**config.mk**
```make
export PLATFORM = asap7
export DESIGN_NAME = sig_sweep_ctrl_flat
export DESIGN_NICKNAME = d
export VERILOG_FILES = /design/src/rtl/sig_pkg.sv /design/src/rtl/sig_sweep_ctrl_if.sv /design/src/rtl/sig_ref_model.sv /design/src/rtl/sig_sweep_ctrl.sv /design/src/flat_wrapper.sv
export SDC_FILE = /design/constraint.sdc
export NUM_CORES = 1
export LEC_CHECK = 0
export BUFFER_PORTS_ARGS = -buffer_cell BUFx2_ASAP7_75t_R
export CAP_MARGIN = 20
export CORE_ASPECT_RATIO = 0.6
export CORE_MARGIN = 1.5
export CORE_UTILIZATION = 39
export CORNER = TC
export DETAILED_ROUTE_END_ITERATION = 8
export GPL_ROUTABILITY_DRIVEN = 1
export PLACE_DENSITY = 0.62
export SLEW_MARGIN = 20
export SYNTH_ARGS = -nofsm -noshare
export SYNTH_HDL_FRONTEND = slang
export SYNTH_SLANG_ARGS = --single-unit
```
**constraint.sdc**
```tcl
# times in ps, capacitances in fF
create_clock -name iCLK -period 630 [get_ports iCLK]
set_clock_uncertainty 15 [all_clocks]
set_input_delay 0 -clock iCLK [delete_from_list [all_inputs] [get_ports iCLK]]
set_output_delay 0 -clock iCLK [all_outputs]
set_load 0.5 [all_outputs]
```
**src/rtl/sig_pkg.sv**
```systemverilog
`default_nettype none
// +-----------------------------------------------------------------+
// | sig_pkg : shared types and sizes for the multiplier sweep ctrl  |
// | Rev 1.0                                                         |
// +-----------------------------------------------------------------+
package sig_pkg;

   typedef enum logic [2:0] {
      IDLE  = 3'd0,
      DRIVE = 3'd1,
      WAIT  = 3'd2,
      CHECK = 3'd3,
      DONE  = 3'd4
   } state_t;

   localparam int SIG_W     = 4;
   localparam int SIG_IDX_W = 2 * SIG_W;
   localparam int SIG_N     = 1 << SIG_IDX_W;
   localparam int SIG_CNT_W = SIG_IDX_W + 1;
   localparam int SIG_LAT_W = 4;

endpackage : sig_pkg
`default_nettype wire

```
**src/rtl/sig_sweep_ctrl_if.sv**
```systemverilog
`default_nettype none
// +-----------------------------------------------------------------+
// | sig_sweep_ctrl_if : controller <-> datapath/status bundle       |
// | Optional SIG_ERRLOG_EN adds first-failure capture signals.      |
// | Rev 1.0                                                         |
// +-----------------------------------------------------------------+
interface sig_sweep_ctrl_if #(
   parameter int W = sig_pkg::SIG_W
);
   logic             iSTART;
   logic [W-1:0]     oX1;
   logic [W-1:0]     oX2;
   logic [2*W-1:0]   iSY;
   logic [2*W-1:0]   iUY;
   logic             oBUSY;
   logic             oDONE;
   logic             oPASS;
   logic [2*W:0]     oERR_CNT;
   logic             oSERR;
   logic             oUERR;
`ifdef SIG_ERRLOG_EN
   logic             oFAIL_VLD;
   logic [W-1:0]     oFAIL_X1;
   logic [W-1:0]     oFAIL_X2;

   modport master (
      input  iSTART, iSY, iUY,
      output oX1, oX2, oBUSY, oDONE, oPASS, oERR_CNT, oSERR, oUERR,
             oFAIL_VLD, oFAIL_X1, oFAIL_X2
   );
   modport slave (
      output iSTART, iSY, iUY,
      input  oX1, oX2, oBUSY, oDONE, oPASS, oERR_CNT, oSERR, oUERR,
             oFAIL_VLD, oFAIL_X1, oFAIL_X2
   );
`else
   modport master (
      input  iSTART, iSY, iUY,
      output oX1, oX2, oBUSY, oDONE, oPASS, oERR_CNT, oSERR, oUERR
   );
   modport slave (
      output iSTART, iSY, iUY,
      input  oX1, oX2, oBUSY, oDONE, oPASS, oERR_CNT, oSERR, oUERR
   );
`endif
endinterface : sig_sweep_ctrl_if
`default_nettype wire

```
**src/rtl/sig_ref_model.sv**
```systemverilog
`default_nettype none
// +-----------------------------------------------------------------+
// | sig_ref_model : exact signed and unsigned W x W products        |
// | Rev 1.0                                                         |
// +-----------------------------------------------------------------+
module sig_ref_model
   import sig_pkg::*;
#(
   parameter int W = SIG_W
) (
   input  logic [W-1:0]   x1_i,
   input  logic [W-1:0]   x2_i,
   output logic [2*W-1:0] ref_s_o,
   output logic [2*W-1:0] ref_u_o
);
   // Operands are widened to 2W first so the product cannot overflow
   assign ref_s_o = $signed({{W{x2_i[W-1]}}, x2_i}) * $signed({{W{x1_i[W-1]}}, x1_i});
   assign ref_u_o = {{W{1'b0}}, x2_i} * {{W{1'b0}}, x1_i};

endmodule : sig_ref_model
`default_nettype wire

```
**src/rtl/sig_sweep_ctrl.sv**
```systemverilog
`default_nettype none
// +-----------------------------------------------------------------+
// | sig_sweep_ctrl : exhaustive self-test sequencer for the         |
// | signed/unsigned multiplier pair. Optional macro: SIG_ERRLOG_EN. |
// | Rev 1.0                                                         |
// +-----------------------------------------------------------------+
module sig_sweep_ctrl
   import sig_pkg::*;
#(
   parameter int W   = SIG_W,
   parameter int LAT = 0
) (
   input  logic             iCLK,
   input  logic             iRST_N,
   sig_sweep_ctrl_if.master bus
);
   localparam logic [SIG_LAT_W-1:0] LAT_INIT = (LAT > 0) ? SIG_LAT_W'(LAT - 1) : '0;

   state_t              state_q, state_d;
   logic [2*W-1:0]      idx_q, idx_d;
   logic [SIG_LAT_W-1:0] wcnt_q, wcnt_d;
   logic [W-1:0]        x1_q, x1_d;
   logic [W-1:0]        x2_q, x2_d;
   logic [2*W:0]        err_q, err_d;
   logic                serr_q, serr_d;
   logic                uerr_q, uerr_d;
   logic                pass_q, pass_d;
   logic                busy, done;
   logic [2*W-1:0]      ref_s, ref_u;
   logic                mis_s, mis_u;
`ifdef SIG_ERRLOG_EN
   logic                fvld_q, fvld_d;
   logic [W-1:0]        fx1_q, fx1_d;
   logic [W-1:0]        fx2_q, fx2_d;
`endif

   sig_ref_model #(.W(W)) u_ref (
      .x1_i    (x1_q),
      .x2_i    (x2_q),
      .ref_s_o (ref_s),
      .ref_u_o (ref_u)
   );

   assign mis_s = (bus.iSY != ref_s);
   assign mis_u = (bus.iUY != ref_u);

   always_ff @(posedge iCLK or negedge iRST_N) begin
      if (!iRST_N) begin
         state_q <= IDLE;
         idx_q   <= '0;
         wcnt_q  <= '0;
         x1_q    <= '0;
         x2_q    <= '0;
         err_q   <= '0;
         serr_q  <= 1'b0;
         uerr_q  <= 1'b0;
         pass_q  <= 1'b0;
`ifdef SIG_ERRLOG_EN
         fvld_q  <= 1'b0;
         fx1_q   <= '0;
         fx2_q   <= '0;
`endif
      end else begin
         state_q <= state_d;
         idx_q   <= idx_d;
         wcnt_q  <= wcnt_d;
         x1_q    <= x1_d;
         x2_q    <= x2_d;
         err_q   <= err_d;
         serr_q  <= serr_d;
         uerr_q  <= uerr_d;
         pass_q  <= pass_d;
`ifdef SIG_ERRLOG_EN
         fvld_q  <= fvld_d;
         fx1_q   <= fx1_d;
         fx2_q   <= fx2_d;
`endif
      end
   end

   always_comb begin
      state_d = state_q;
      idx_d   = idx_q;
      wcnt_d  = wcnt_q;
      x1_d    = x1_q;
      x2_d    = x2_q;
      err_d   = err_q;
      serr_d  = serr_q;
      uerr_d  = uerr_q;
      pass_d  = pass_q;
      busy    = 1'b0;
      done    = 1'b0;
`ifdef SIG_ERRLOG_EN
      fvld_d  = fvld_q;
      fx1_d   = fx1_q;
      fx2_d   = fx2_q;
`endif
      case (state_q)
         IDLE: begin
            if (bus.iSTART) begin
               state_d = DRIVE;
               idx_d   = '0;
               err_d   = '0;
               serr_d  = 1'b0;
               uerr_d  = 1'b0;
               pass_d  = 1'b0;
`ifdef SIG_ERRLOG_EN
               fvld_d  = 1'b0;
               fx1_d   = '0;
               fx2_d   = '0;
`endif
            end
         end
         DRIVE: begin
            busy = 1'b1;
            x1_d = idx_q[W-1:0];
            x2_d = idx_q[2*W-1:W];
            if (LAT > 0) begin
               state_d = WAIT;
               wcnt_d  = LAT_INIT;
            end else begin
               state_d = CHECK;
            end
         end
         WAIT: begin
            busy = 1'b1;
            if (wcnt_q == '0) state_d = CHECK;
            else              wcnt_d  = wcnt_q - 1'b1;
         end
         CHECK: begin
            busy = 1'b1;
            // One count per vector even when both products are wrong
            if (mis_s || mis_u) begin
               err_d = err_q + 1'b1;
`ifdef SIG_ERRLOG_EN
               if (!fvld_q) begin
                  fvld_d = 1'b1;
                  fx1_d  = x1_q;
                  fx2_d  = x2_q;
               end
`endif
            end
            if (mis_s) serr_d = 1'b1;
            if (mis_u) uerr_d = 1'b1;
            if (idx_q == '1) begin
               state_d = DONE;
            end else begin
               idx_d   = idx_q + 1'b1;
               state_d = DRIVE;
            end
         end
         DONE: begin
            done    = 1'b1;
            pass_d  = (err_q == '0);
            state_d = IDLE;
         end
         default: state_d = IDLE;
      endcase
   end

   assign bus.oX1      = x1_q;
   assign bus.oX2      = x2_q;
   assign bus.oBUSY    = busy;
   assign bus.oDONE    = done;
   assign bus.oPASS    = pass_q;
   assign bus.oERR_CNT = err_q;
   assign bus.oSERR    = serr_q;
   assign bus.oUERR    = uerr_q;
`ifdef SIG_ERRLOG_EN
   assign bus.oFAIL_VLD = fvld_q;
   assign bus.oFAIL_X1  = fx1_q;
   assign bus.oFAIL_X2  = fx2_q;
`endif

endmodule : sig_sweep_ctrl
`default_nettype wire

```
**src/flat_wrapper.sv**
```systemverilog
// flat-port wrapper written by rule: the top's interface ports become plain ports
module sig_sweep_ctrl_flat import sig_pkg::*;
#(
   parameter int W   = SIG_W,
   parameter int LAT = 0
)
  (iCLK, iRST_N, bus_iSTART, bus_iSY, bus_iUY, bus_oX1, bus_oX2, bus_oBUSY, bus_oDONE, bus_oPASS, bus_oERR_CNT, bus_oSERR, bus_oUERR);
  sig_sweep_ctrl_if #(.W(W)) bus_i ();
  input  logic iCLK;
  input  logic iRST_N;
  input wire logic [$bits(bus_i.iSTART)-1:0] bus_iSTART;
  input wire logic [$bits(bus_i.iSY)-1:0] bus_iSY;
  input wire logic [$bits(bus_i.iUY)-1:0] bus_iUY;
  output wire logic [$bits(bus_i.oX1)-1:0] bus_oX1;
  output wire logic [$bits(bus_i.oX2)-1:0] bus_oX2;
  output wire logic [$bits(bus_i.oBUSY)-1:0] bus_oBUSY;
  output wire logic [$bits(bus_i.oDONE)-1:0] bus_oDONE;
  output wire logic [$bits(bus_i.oPASS)-1:0] bus_oPASS;
  output wire logic [$bits(bus_i.oERR_CNT)-1:0] bus_oERR_CNT;
  output wire logic [$bits(bus_i.oSERR)-1:0] bus_oSERR;
  output wire logic [$bits(bus_i.oUERR)-1:0] bus_oUERR;
  assign bus_i.iSTART = bus_iSTART;
  assign bus_i.iSY = bus_iSY;
  assign bus_i.iUY = bus_iUY;
  assign bus_oX1 = bus_i.oX1;
  assign bus_oX2 = bus_i.oX2;
  assign bus_oBUSY = bus_i.oBUSY;
  assign bus_oDONE = bus_i.oDONE;
  assign bus_oPASS = bus_i.oPASS;
  assign bus_oERR_CNT = bus_i.oERR_CNT;
  assign bus_oSERR = bus_i.oSERR;
  assign bus_oUERR = bus_i.oUERR;
  sig_sweep_ctrl #(.W(W), .LAT(LAT)) u_core (.iCLK(iCLK), .iRST_N(iRST_N), .bus(bus_i));
endmodule
```
### Word level (Yosys, flattened, before mapping)

Cells that the tools add are included.

* flip-flop bits (word level): 35
* input port bits: 19
* output and inout bits: 22
* logic and storage cells: 60

* $add $sub $neg: 3
* multiply operators: 2
* equality and inequality tests: 13
* muxes and demuxes: 18
* bitwise logic cells: 1
* reductions and logical operators: 14

Operators with widths (count)
* two-way mux 9 bit: 2
* one-hot mux 9 bit (2 select lines): 1
* multiplier 4 x 4 -> 8 bit: 2
* two-way mux 8 bit: 2
* != test 8 bit: 2
* one-hot mux 8 bit (2 select lines): 1
* one-hot mux 3 bit (4 select lines): 1
* AND reduction 3 bit: 4
* adder 9 x 1 -> 9 bit (second input constant): 1
* zero test 9 bit: 1
* two-way mux 3 bit: 3
* adder 8 x 1 -> 8 bit (second input constant): 1
* == test 8 bit (second input constant): 1
* != test 2 x 1 -> 1 bit (second input constant): 4
* == test 3 x 2 -> 1 bit (second input constant): 2
* one-hot mux 1 bit (2 select lines): 3
* AND reduction 2 bit: 3
* two-way mux 1 bit: 5
* zero test 4 bit: 1
* != test 2 bit (second input constant): 2
* nonzero test 2 bit: 2
* subtractor 4 x 1 -> 4 bit (second input constant): 1
* == test 3 x 1 -> 1 bit (second input constant): 1
* == test 3 bit (second input constant): 1
* other kinds (4): 4

### Depth between registers and ports, before layout

Gate-level depths: netlist of run 1.

* word-level depth: 5
* mapped depth: 19
* depth with buffers taken out: 17

### Cells and area by module

Synthesis of run 1 repeated with hierarchy kept, for this count alone.

* cells, all modules: 372
* area total of the unflattened synthesis: 48.070 um^2

Modules (own cells, without submodules)
* sig_sweep_ctrl: times used 1, cells an instance 212, area each 30.239 um^2, seq. area each 13.268 um^2
* sig_ref_model: times used 1, cells an instance 160, area each 17.831 um^2, seq. area each 0.000 um^2

### Worst setup path after synthesis of run 1

OpenSTA, ideal clock, no wires.

* path kind: register to register
* start point: register u_core.x1_q[1] (netlist: u_core.bus.oX1[1])
* end point: register u_core.err_q[3] (netlist: u_core.bus.oERR_CNT[3])
* library setup time: 18.8 ps
* arrival time: 643.7 ps
* required time: 596.2 ps
* setup slack: -47.5 ps
* stages on the path, launching flop included: 20
* path buffers: 2
* clock period less this slack: 677.5 ps
* cell sequence: DFFASRHQNx1 > BUFx2 > NOR2x1 > INVx1 > FAx1 > INVx1 > FAx1 > INVx1 > XNOR2x2 > FAx1 > FAx1 > XNOR2x2 > OR3x1 > OR4x1 > AO21x1 > AOI22x1 > AO31x2 > BUFx6f > OA21x2 > OA21x2

* cells in the longest elaborated chain, start to end: 5
* elaborated cells between the ends (all ways): 7
* classes of those cells: 2 x mul; 3 x eq/ne; 2 x reduce/logical

RTL lines
* start: declaration: line sig_sweep_ctrl.sv:22 `logic [W-1:0] x1_q, x1_d;`
* start signal: assignment: line sig_sweep_ctrl.sv:52 `x1_q <= '0;`
* start signal: assignment: line sig_sweep_ctrl.sv:67 `x1_q <= x1_d;`
* multiplier 4 x 4 -> 8 bit (on tied branches): line sig_ref_model.sv:17, sig_ref_model.sv:18
* != test 8 bit (on tied branches): line sig_sweep_ctrl.sv:44, sig_sweep_ctrl.sv:45
* logical OR 1 bit *: line sig_sweep_ctrl.sv:133 `if (mis_s || mis_u) begin`
* != test 2 x 1 -> 1 bit (no source line) *
* AND reduction 3 bit (no source line) *
* end signal: assignment: line sig_sweep_ctrl.sv:69 `err_q <= err_d;`
* end: declaration: line sig_sweep_ctrl.sv:24 `logic [2*W:0] err_q, err_d;`

Mark *: on every way between the ends. The rest lies on a longest branch, timed or not.
A chain may end at the register's enable or synchronous reset.

### Final worst setup path of run 1

* start point: register u_core.x2_q[1] (netlist: u_core.bus.oX2[1])
* end point: register u_core.err_q[5] (netlist: u_core.bus.oERR_CNT[5])

* cells in the longest elaborated chain, start to end: 5
* elaborated cells between the ends (all ways): 7
* classes of those cells: 2 x mul; 3 x eq/ne; 2 x reduce/logical

RTL lines
* start: declaration: line sig_sweep_ctrl.sv:23 `logic [W-1:0] x2_q, x2_d;`
* start signal: assignment: line sig_sweep_ctrl.sv:53 `x2_q <= '0;`
* start signal: assignment: line sig_sweep_ctrl.sv:68 `x2_q <= x2_d;`
* multiplier 4 x 4 -> 8 bit (on tied branches): line sig_ref_model.sv:17, sig_ref_model.sv:18
* != test 8 bit (on tied branches): line sig_sweep_ctrl.sv:44, sig_sweep_ctrl.sv:45
* logical OR 1 bit *: line sig_sweep_ctrl.sv:133
* != test 2 x 1 -> 1 bit (no source line) *
* AND reduction 3 bit (no source line) *

Marks and branches as above.

==> reports/metrics.cfg, run 1 <==
[run_status]
violations = negative hold slack, negative setup slack
outcome = complete, but fails checks

[pwr]
total_power_uw = 603
power_density_nw_per_um2 = 11200
p_leak_uw = 0.0399
worst_ir_drop_vdd_mv = 2.75

[placed_design]
placed_area_sq_um = 51.9
pre_cts_slack_ps = -23.5
port_buffers = 40
place_congestion = 0.561
place.detailed.hpwl_um = 751

[routing]
drt_wl_total_um = 926
drtPass1Iterations = 4
vias_per_cell = 6.76
wirelength_m2_um = 413
detail-route-antenna-nets = 0
wl_per_cell_um = 1.86
drt_iter0_drc = 110
dr_wl_m4_um = 97
drc_errors = 0
dr_total_vias = 3371
dr_wl_m3_um = 384

[floorplan]
core_sq_um = 112
dieArea_sq_um = 191
initial_core_util_pct = 40.1
placementRows = 30
die_height_um = 11.3
fp.dieW_um = 16.9
pin_count = 41

[sta]
hold_violations = 6
setup_tns_ps = -13.6
final-setup-viol-count = 7
rsz0062_at_grt = true
worst_slack_ps = -6.20
slew_viol_final = 0
period_share_pct = 101
fmax_mhz = 1570
tightest_slew_ps = 156
period_needed_ps = 636
holdWs_ps = -1.99
relSlewSlack_pct = 51.2

[critical_path]
r2r_setup_slack_ps = -6
timing.rr.end = u_core.bus.oERR_CNT[5]$_DFFE_PN0P_
cp_data_required_time_ps = 654
cp.arrival_ps = 661
crit_fanout = 6
reg2reg_depth = 16
end_kind = flip-flop
crit_path_start_kind = flip-flop
crit_type = flip-flop to flip-flop
rr_startpoint = u_core.bus.oX2[1]$_DFFE_PN0P_

[grt]
first_global_vias = 3060
track_usage_pct = 6.08
grt_pass1_wl_um = 1490
gr-total-overflow = 0
grt_max_degree = 36

[cts]
root_buffer = BUFx4
clk_pin_slew_worst_paths_ps = 23
cts.sinks = 35
clock_path_buffers = 2
insertion_delay_ps = 56
cts_buffers = 5
cts_tree = done
h-tree-depth = 2

[logic_synthesis]
synth_largest_area_cell = DFFASRHQNx1
netlist_instances = 338
synth.top_cell.area_share_pct = 29.5
ys_seq_area_share_pct = 29.5
ys.warnings.count = 1
ys_ff_latch = 35
ys_types = 43
synthTopCellsByArea = DFFASRHQNx1 (30%), XNOR2x2 (8.9%), OA21x2 (5.9%)
syn_area_sq_um = 44.9
async_reset_ff_share_pct = 100
syn_avg_cell_area_sq_um = 0.133
synthFlopType = DFFASRHQNx1

[layout]
nets = 467
design_area_sq_um = 54.1
diodes = 0
drive_gt1_share_pct = 42.8
syn_to_final_growth_pct = 20.3

[flow_run]
cap_violations = 0

[min_path]
worstHoldPathType = primary input to async pin

## where the power goes
group	leakage (uW)	total, uW	internal, uW	switching, uW
logic	0.0330	456	242	214
clock network	0.00114	48.9	26.4	22.4
registers	0.00581	98.3	76.0	22.2
total	0.0399	603	344	259
## cells by family after synthesis
family	synth area share, %
flops	29.5
compound gates	20.4
simple gates	22.3
fa+ha+maj	6.59
buf+inv	7.82
xor+xnor	13.3
other cells	0.0973
## placed cells by master (no fill, tap or decap), types with 10 or more instances in the layout
cell         synthesis  routed
NOR2x1              21      20
FAx1                10      10
AO21x1              17      17
XNOR2x2             25      25
XOR2x2              10      10
INVx1               39      37
DFFASRHQNx1         35      35
NAND2x1             19      18
OR3x1               18      18
BUFx2               12      46
TIEHIx1              1      35
BUFx3                4      30
OA21x2              26      26
AND3x1              11      11
## sequential cells by signal, summed over array words and instances (netlist names)
signal / cells
u_core.bus.oX2: 4
u_core.bus.oX1: 4
u_core.state_q: 3
u_core.bus.oUERR: 1
u_core.bus.oSERR: 1
u_core.idx_q: 8
u_core.bus.oERR_CNT: 9
u_core.wcnt_q: 4
u_core.bus.oPASS: 1
## metrics by stage
stage                     hold slack (ps)  utilization (%)  std cells
after floorplan                     -36.2                -        372
after global placement               19.3             46.4        479
after detailed placement             19.3             46.4        479
after CTS                            1.81             48.1        497
after global routing                0.959             48.3        499
final                               -1.99             48.3        499
## synthesized netlist by cell type (2+ instances only)
cell type / count
AND2x2: 9
AND3x1: 11
AND4x1: 7
AO21x1: 17
AO22x1: 6
AO32x1: 2
AOI21x1: 6
AOI221x1: 2
BUFx2: 12
BUFx3: 4
BUFx4f: 2
BUFx6f: 2
DFFASRHQNx1: 35
FAx1: 10
INVx1: 39
MAJx2: 7
NAND2x1: 19
NAND3x1: 3
NOR2x1: 21
OA211x2: 4
OA21x2: 26
OAI21x1: 9
OR2x2: 8
OR3x1: 18
OR4x1: 8
XNOR2x2: 25
XOR2x2: 10
## repair_timing
item,4_1_cts,5_1_grt
cloned,1,0
pin swaps,9,2
endpoints found under the hold margin,40,0
gates resized for setup,2,0
setup buffers,4,2
hold buffers,5,0
endpoints found under the setup margin,9,9
## per-layer routing
metal	global-route usage [%]	part of all wire (%)	vias to the layer above
M1	-	-	1276
M2	15.7	45	1859
M3	10.2	41	203
M4	2.42	10	33
M5	1.46	3.3	0
M6	0	0	0
M7	0	0	-
## critical path: stages (launching register included)
cell and delay [ps]:
DFFASRHQNx1 72, BUFx3 30, OR2x2 29, MAJx2 34, FAx1 52, INVx1 21
XNOR2x2 40, FAx1 27, FAx1 56, XNOR2x2 41, OR3x1 29, OR4x1 36
AO21x1 27, AOI22x1 21, AO31x2 32, OA211x2 31, OA21x2 22
## how the worst max path moves through the flow
stage / startpoint / end / cells after the start
after floorplan: u_core.bus.oX2[2]$_DFFE_PN0P_ / u_core.bus.oERR_CNT[3]$_DFFE_PN0P_ / 19
after global placement: u_core.bus.oX2[3]$_DFFE_PN0P_ / u_core.bus.oERR_CNT[5]$_DFFE_PN0P_ / 15
after detailed placement: u_core.bus.oX2[3]$_DFFE_PN0P_ / u_core.bus.oERR_CNT[5]$_DFFE_PN0P_ / 15
after CTS: u_core.bus.oX1[2]$_DFFE_PN0P_ / u_core.bus.oERR_CNT[5]$_DFFE_PN0P_ / 16
after global routing: u_core.bus.oX1[1]$_DFFE_PN0P_ / u_core.bus.oERR_CNT[7]$_DFFE_PN0P_ / 17
final: u_core.bus.oX2[1]$_DFFE_PN0P_ / u_core.bus.oERR_CNT[5]$_DFFE_PN0P_ / 16
## layout make-up
cell class | instances | area (sq um)
tie cells | 35 | 1.53
flip-flops and latches | 35 | 13.3
multi-input cells | 243 | 28.5
well taps | 60 | 1.75
fillers | 605 | 57.9
inverters | 40 | 1.79
repair buffers | 78 | 6.34
clock buffers | 8 | 0.933
Note: power is estimated with default switching activity, not from simulation.
==> run 2, diff against run 1 <==
--- a/config.mk
+++ b/config.mk
@@ -6,13 +6,13 @@
 export NUM_CORES = 1
 export LEC_CHECK = 0
-export BUFFER_PORTS_ARGS = -buffer_cell BUFx2_ASAP7_75t_R
 export CAP_MARGIN = 20
 export CORE_ASPECT_RATIO = 0.6
-export CORE_MARGIN = 1.5
+export CORE_MARGIN = 1
 export CORE_UTILIZATION = 39
 export CORNER = TC
 export DETAILED_ROUTE_END_ITERATION = 8
+export DONT_BUFFER_PORTS = 1
 export GPL_ROUTABILITY_DRIVEN = 1
-export PLACE_DENSITY = 0.62
+export PLACE_DENSITY = 0.59
 export SLEW_MARGIN = 20
 export SYNTH_ARGS = -nofsm -noshare
--- a/constraint.sdc
+++ b/constraint.sdc
@@ -4,3 +4,3 @@
 set_input_delay 0 -clock iCLK [delete_from_list [all_inputs] [get_ports iCLK]]
 set_output_delay 0 -clock iCLK [all_outputs]
-set_load 0.5 [all_outputs]
+set_load 1 [all_outputs]
==> run 2 against run 1 <==
The flow finishes with violations (negative setup slack). Total power rose by 0.34%. Register-to-register slack got worse by 11 ps. Count of clock-buffer cells in the layout did not move. Design area fell by 3.9%. Setup slack got worse by 11 ps. Via count fell by 2.9%. Combinational power rose by 0.9%. Clock power fell by 5.9%. Routed wire length fell by 0.43%. Critical path depth did not move. Sequential cell count did not move. Largest cell class unchanged.
==> reports/metrics.cfg, run 2 (synthesized netlist as in run 1, its figures left out) <==
[critical_path]
critical_path.top_delay_family = adder cells
crit_path_start_kind = flip-flop
reg2reg_depth = 16  ; unchanged
rr_startpoint = u_core.bus.oX1[2]$_DFFE_PN0P_
end_kind = flip-flop
timing.rr.end = u_core.bus.oERR_CNT[5]$_DFFE_PN0P_
crit_buf_inv = 2  ; unchanged
crit_type = flip-flop to flip-flop
cp_data_required_time_ps = 654  ; about the same
cp.arrival_ps = 672  ; +12 ps
critPathMaxStageDelay_ps = 70  ; -2 ps
r2r_setup_slack_ps = -18  ; -11 ps
crit_fanout = 6  ; unchanged
slowest_stage = DFFASRHQNx1
cp_cell_sequence = BUFx3 > OR2x2 > MAJx2 > FAx1 > INVx1 > XNOR2x2 > FAx1 > FAx1 > XNOR2x2 > OR3x1 > OR4x1 > AO21x1 > AOI22x1 > AO31x2 > OA211x2 > OA21x2
crit_top_cell = FAx1

[floorplan]
initial_core_util_pct = 40.1  ; unchanged
core_sq_um = 112  ; unchanged
dieArea_sq_um = 164  ; -14%
placementRows = 30  ; unchanged
fp.dieW_um = 15.9  ; -5.9%
die_height_um = 10.3  ; -8.8%
pin_count = 41  ; unchanged

[sta]
slew_viol_final = 0  ; unchanged
relSlewSlack_pct = 51.5  ; +0.32 points
final-setup-viol-count = 9  ; +2
worst_slack_ps = -17.6  ; -11.4 ps
rsz0062_at_grt = true
fmax_mhz = 1540  ; -1.8%
hold_violations = 0  ; -6
period_needed_ps = 648  ; +11.4 ps
period_share_pct = 103  ; +1.8 points
setup_tns_ps = -132  ; -118 ps
tightest_slew_ps = 155  ; -1.03 ps

[routing]
drt_iter0_drc = 91  ; -17%
drt_wl_total_um = 922  ; -0.43%
wl_per_cell_um = 1.96  ; +5.5%
vias_per_cell = 6.95  ; +2.8%
drtPass1Iterations = 4  ; unchanged
dr_total_vias = 3272  ; -2.9%
detail-route-antenna-nets = 0  ; unchanged
drc_errors = 0  ; unchanged

[layout]
largest_reg_flops = 9  ; unchanged
drive_gt1_share_pct = 38.9  ; -3.9 points
nets = 439  ; -6.0%
final_util_pct = 46.4  ; -1.9 points
final_cell_mix = INVx1 (37), BUFx3 (37), DFFASRHQNx1 (35), TIEHIx1 (35), OA21x2 (26)
fillers = 586  ; -3.1%
diodes = 0  ; unchanged
seq_area_sq_um = 13.3  ; unchanged
syn_to_final_growth_pct = 15.7
multi_input_comb_area_sq_um = 28.5  ; unchanged

[min_path]
worstHoldPathType = primary input to async pin

[run_status]
outcome = complete, but fails checks
violations = negative setup slack

[placed_design]
place_congestion = 0.588  ; +4.8%
port_buffers = 0  ; -100%
place.detailed.hpwl_um = 730  ; -2.8%

[pwr]
p_int_uw = 344  ; about the same
clockPowerShare_pct = 7.6  ; -0.5 points
p_leak_uw = 0.0377  ; -5.6%
power_density_nw_per_um2 = 11600  ; +4.4%
seqPwrFrac_pct = 16.4  ; about the same
power_frac_comb_pct = 76.0  ; +0.4 points
worst_ir_drop_vdd_mv = 2.51  ; -8.9%
p_switching_uw = 261  ; +0.93%
switching_share_pct = 43.2  ; +0.25 points
total_power_uw = 605  ; +0.34%

[cts]
root_buffer = BUFx4
h-tree-depth = 2  ; unchanged
cts_tree = done
clock_path_buffers = 2  ; unchanged
insertion_delay_ps = 55  ; about the same
cts_buffers = 5  ; unchanged
cts.sinks = 35  ; unchanged
clk_pin_slew_worst_paths_ps = 22  ; about the same

[grt]
first_global_vias = 2981  ; -2.6%
gr-total-overflow = 0  ; unchanged
grt_pass1_wl_um = 1430  ; -3.6%
grt_max_degree = 36  ; unchanged
track_usage_pct = 6.83  ; +0.75 points

[flow_run]
cap_violations = 0  ; unchanged

==> run 2: stage by stage <==
stage	area [sq um]	std cells	hold WS, ps	worst slack (ps)
2_1_floorplan	46.7	372	-36.2	-31.9
3_3_place_gp	49.5	446	-35.3	-19.3
3_5_place_dp	49.5	446	-35.0	-30.0
4_1_cts	51.8	469	2.06	-13.8
5_1_grt	52.0	471	2.98	-36.3
6_report	52.0	471	0.379	-17.6
==> run 2: what timing repair did <==
item / 4_1_cts / 5_1_grt
gates resized for setup: 2 / 0
endpoints found under the setup margin: 9 / 9
pin swaps: 8 / 3
setup buffers: 3 / 2
cloned: 1 / 0
hold buffers: 11 / 0
hold endpoints to repair: 49 / 0
==> run 2: final cells by class <==
type	count	share of cell area, %
Tie cell	35	2.94
Sequential cell	35	25.5
Clock buffer	8	1.65
Multi-Input combinational cell	243	54.7
Inverter	40	3.45
Tap cell	60	3.37
Timing Repair Buffer	50	8.33
==> run 2: worst max path at each step <==
| stage | from | endpoint | slack [ps] | cells past startpoint |
|---|---|---|---|---|
| 2_1_floorplan | u_core.bus.oX2[2]$_DFFE_PN0P_ | u_core.bus.oERR_CNT[3]$_DFFE_PN0P_ | -32 | 19 |
| 3_3_place_gp | u_core.bus.oX1[3]$_DFFE_PN0P_ | u_core.bus.oERR_CNT[5]$_DFFE_PN0P_ | -19 | 17 |
| 3_5_place_dp | u_core.bus.oX1[3]$_DFFE_PN0P_ | u_core.bus.oERR_CNT[5]$_DFFE_PN0P_ | -30 | 17 |
| 4_1_cts | u_core.bus.oX1[1]$_DFFE_PN0P_ | u_core.bus.oERR_CNT[5]$_DFFE_PN0P_ | -14 | 17 |
| 5_1_grt | u_core.bus.oX1[1]$_DFFE_PN0P_ | u_core.bus.oERR_CNT[3]$_DFFE_PN0P_ | -36 | 17 |
| 6_report | u_core.bus.oX1[2]$_DFFE_PN0P_ | u_core.bus.oERR_CNT[5]$_DFFE_PN0P_ | -18 | 16 |
==> run 2: per-layer routing <==
metal / up-vias / global-route usage [%] / routed length (um)
M7: - / 0 / 0
M6: 0 / 0 / 0
M5: 0 / 1.28 / 22
M4: 35 / 2.81 / 101
M3: 189 / 11.6 / 388
M2: 1828 / 17.9 / 410
M1: 1220 / - / -
==> run 2: worst min-delay path, cell delays in order <==
cell   delay (ps)
BUFx2          13
BUFx2          15
BUFx2          16
BUFx2          69
==> run 2: power groups by stage <==
stage               clock network [uW]  logic, uW  registers [uW]
floorplan                            0        386            91.0
global placement                     0        433             101
detailed placement                   0        438             101
CTS                               47.1        454            99.3
global route                      49.1        479             101
finish                            46.0        460            99.4
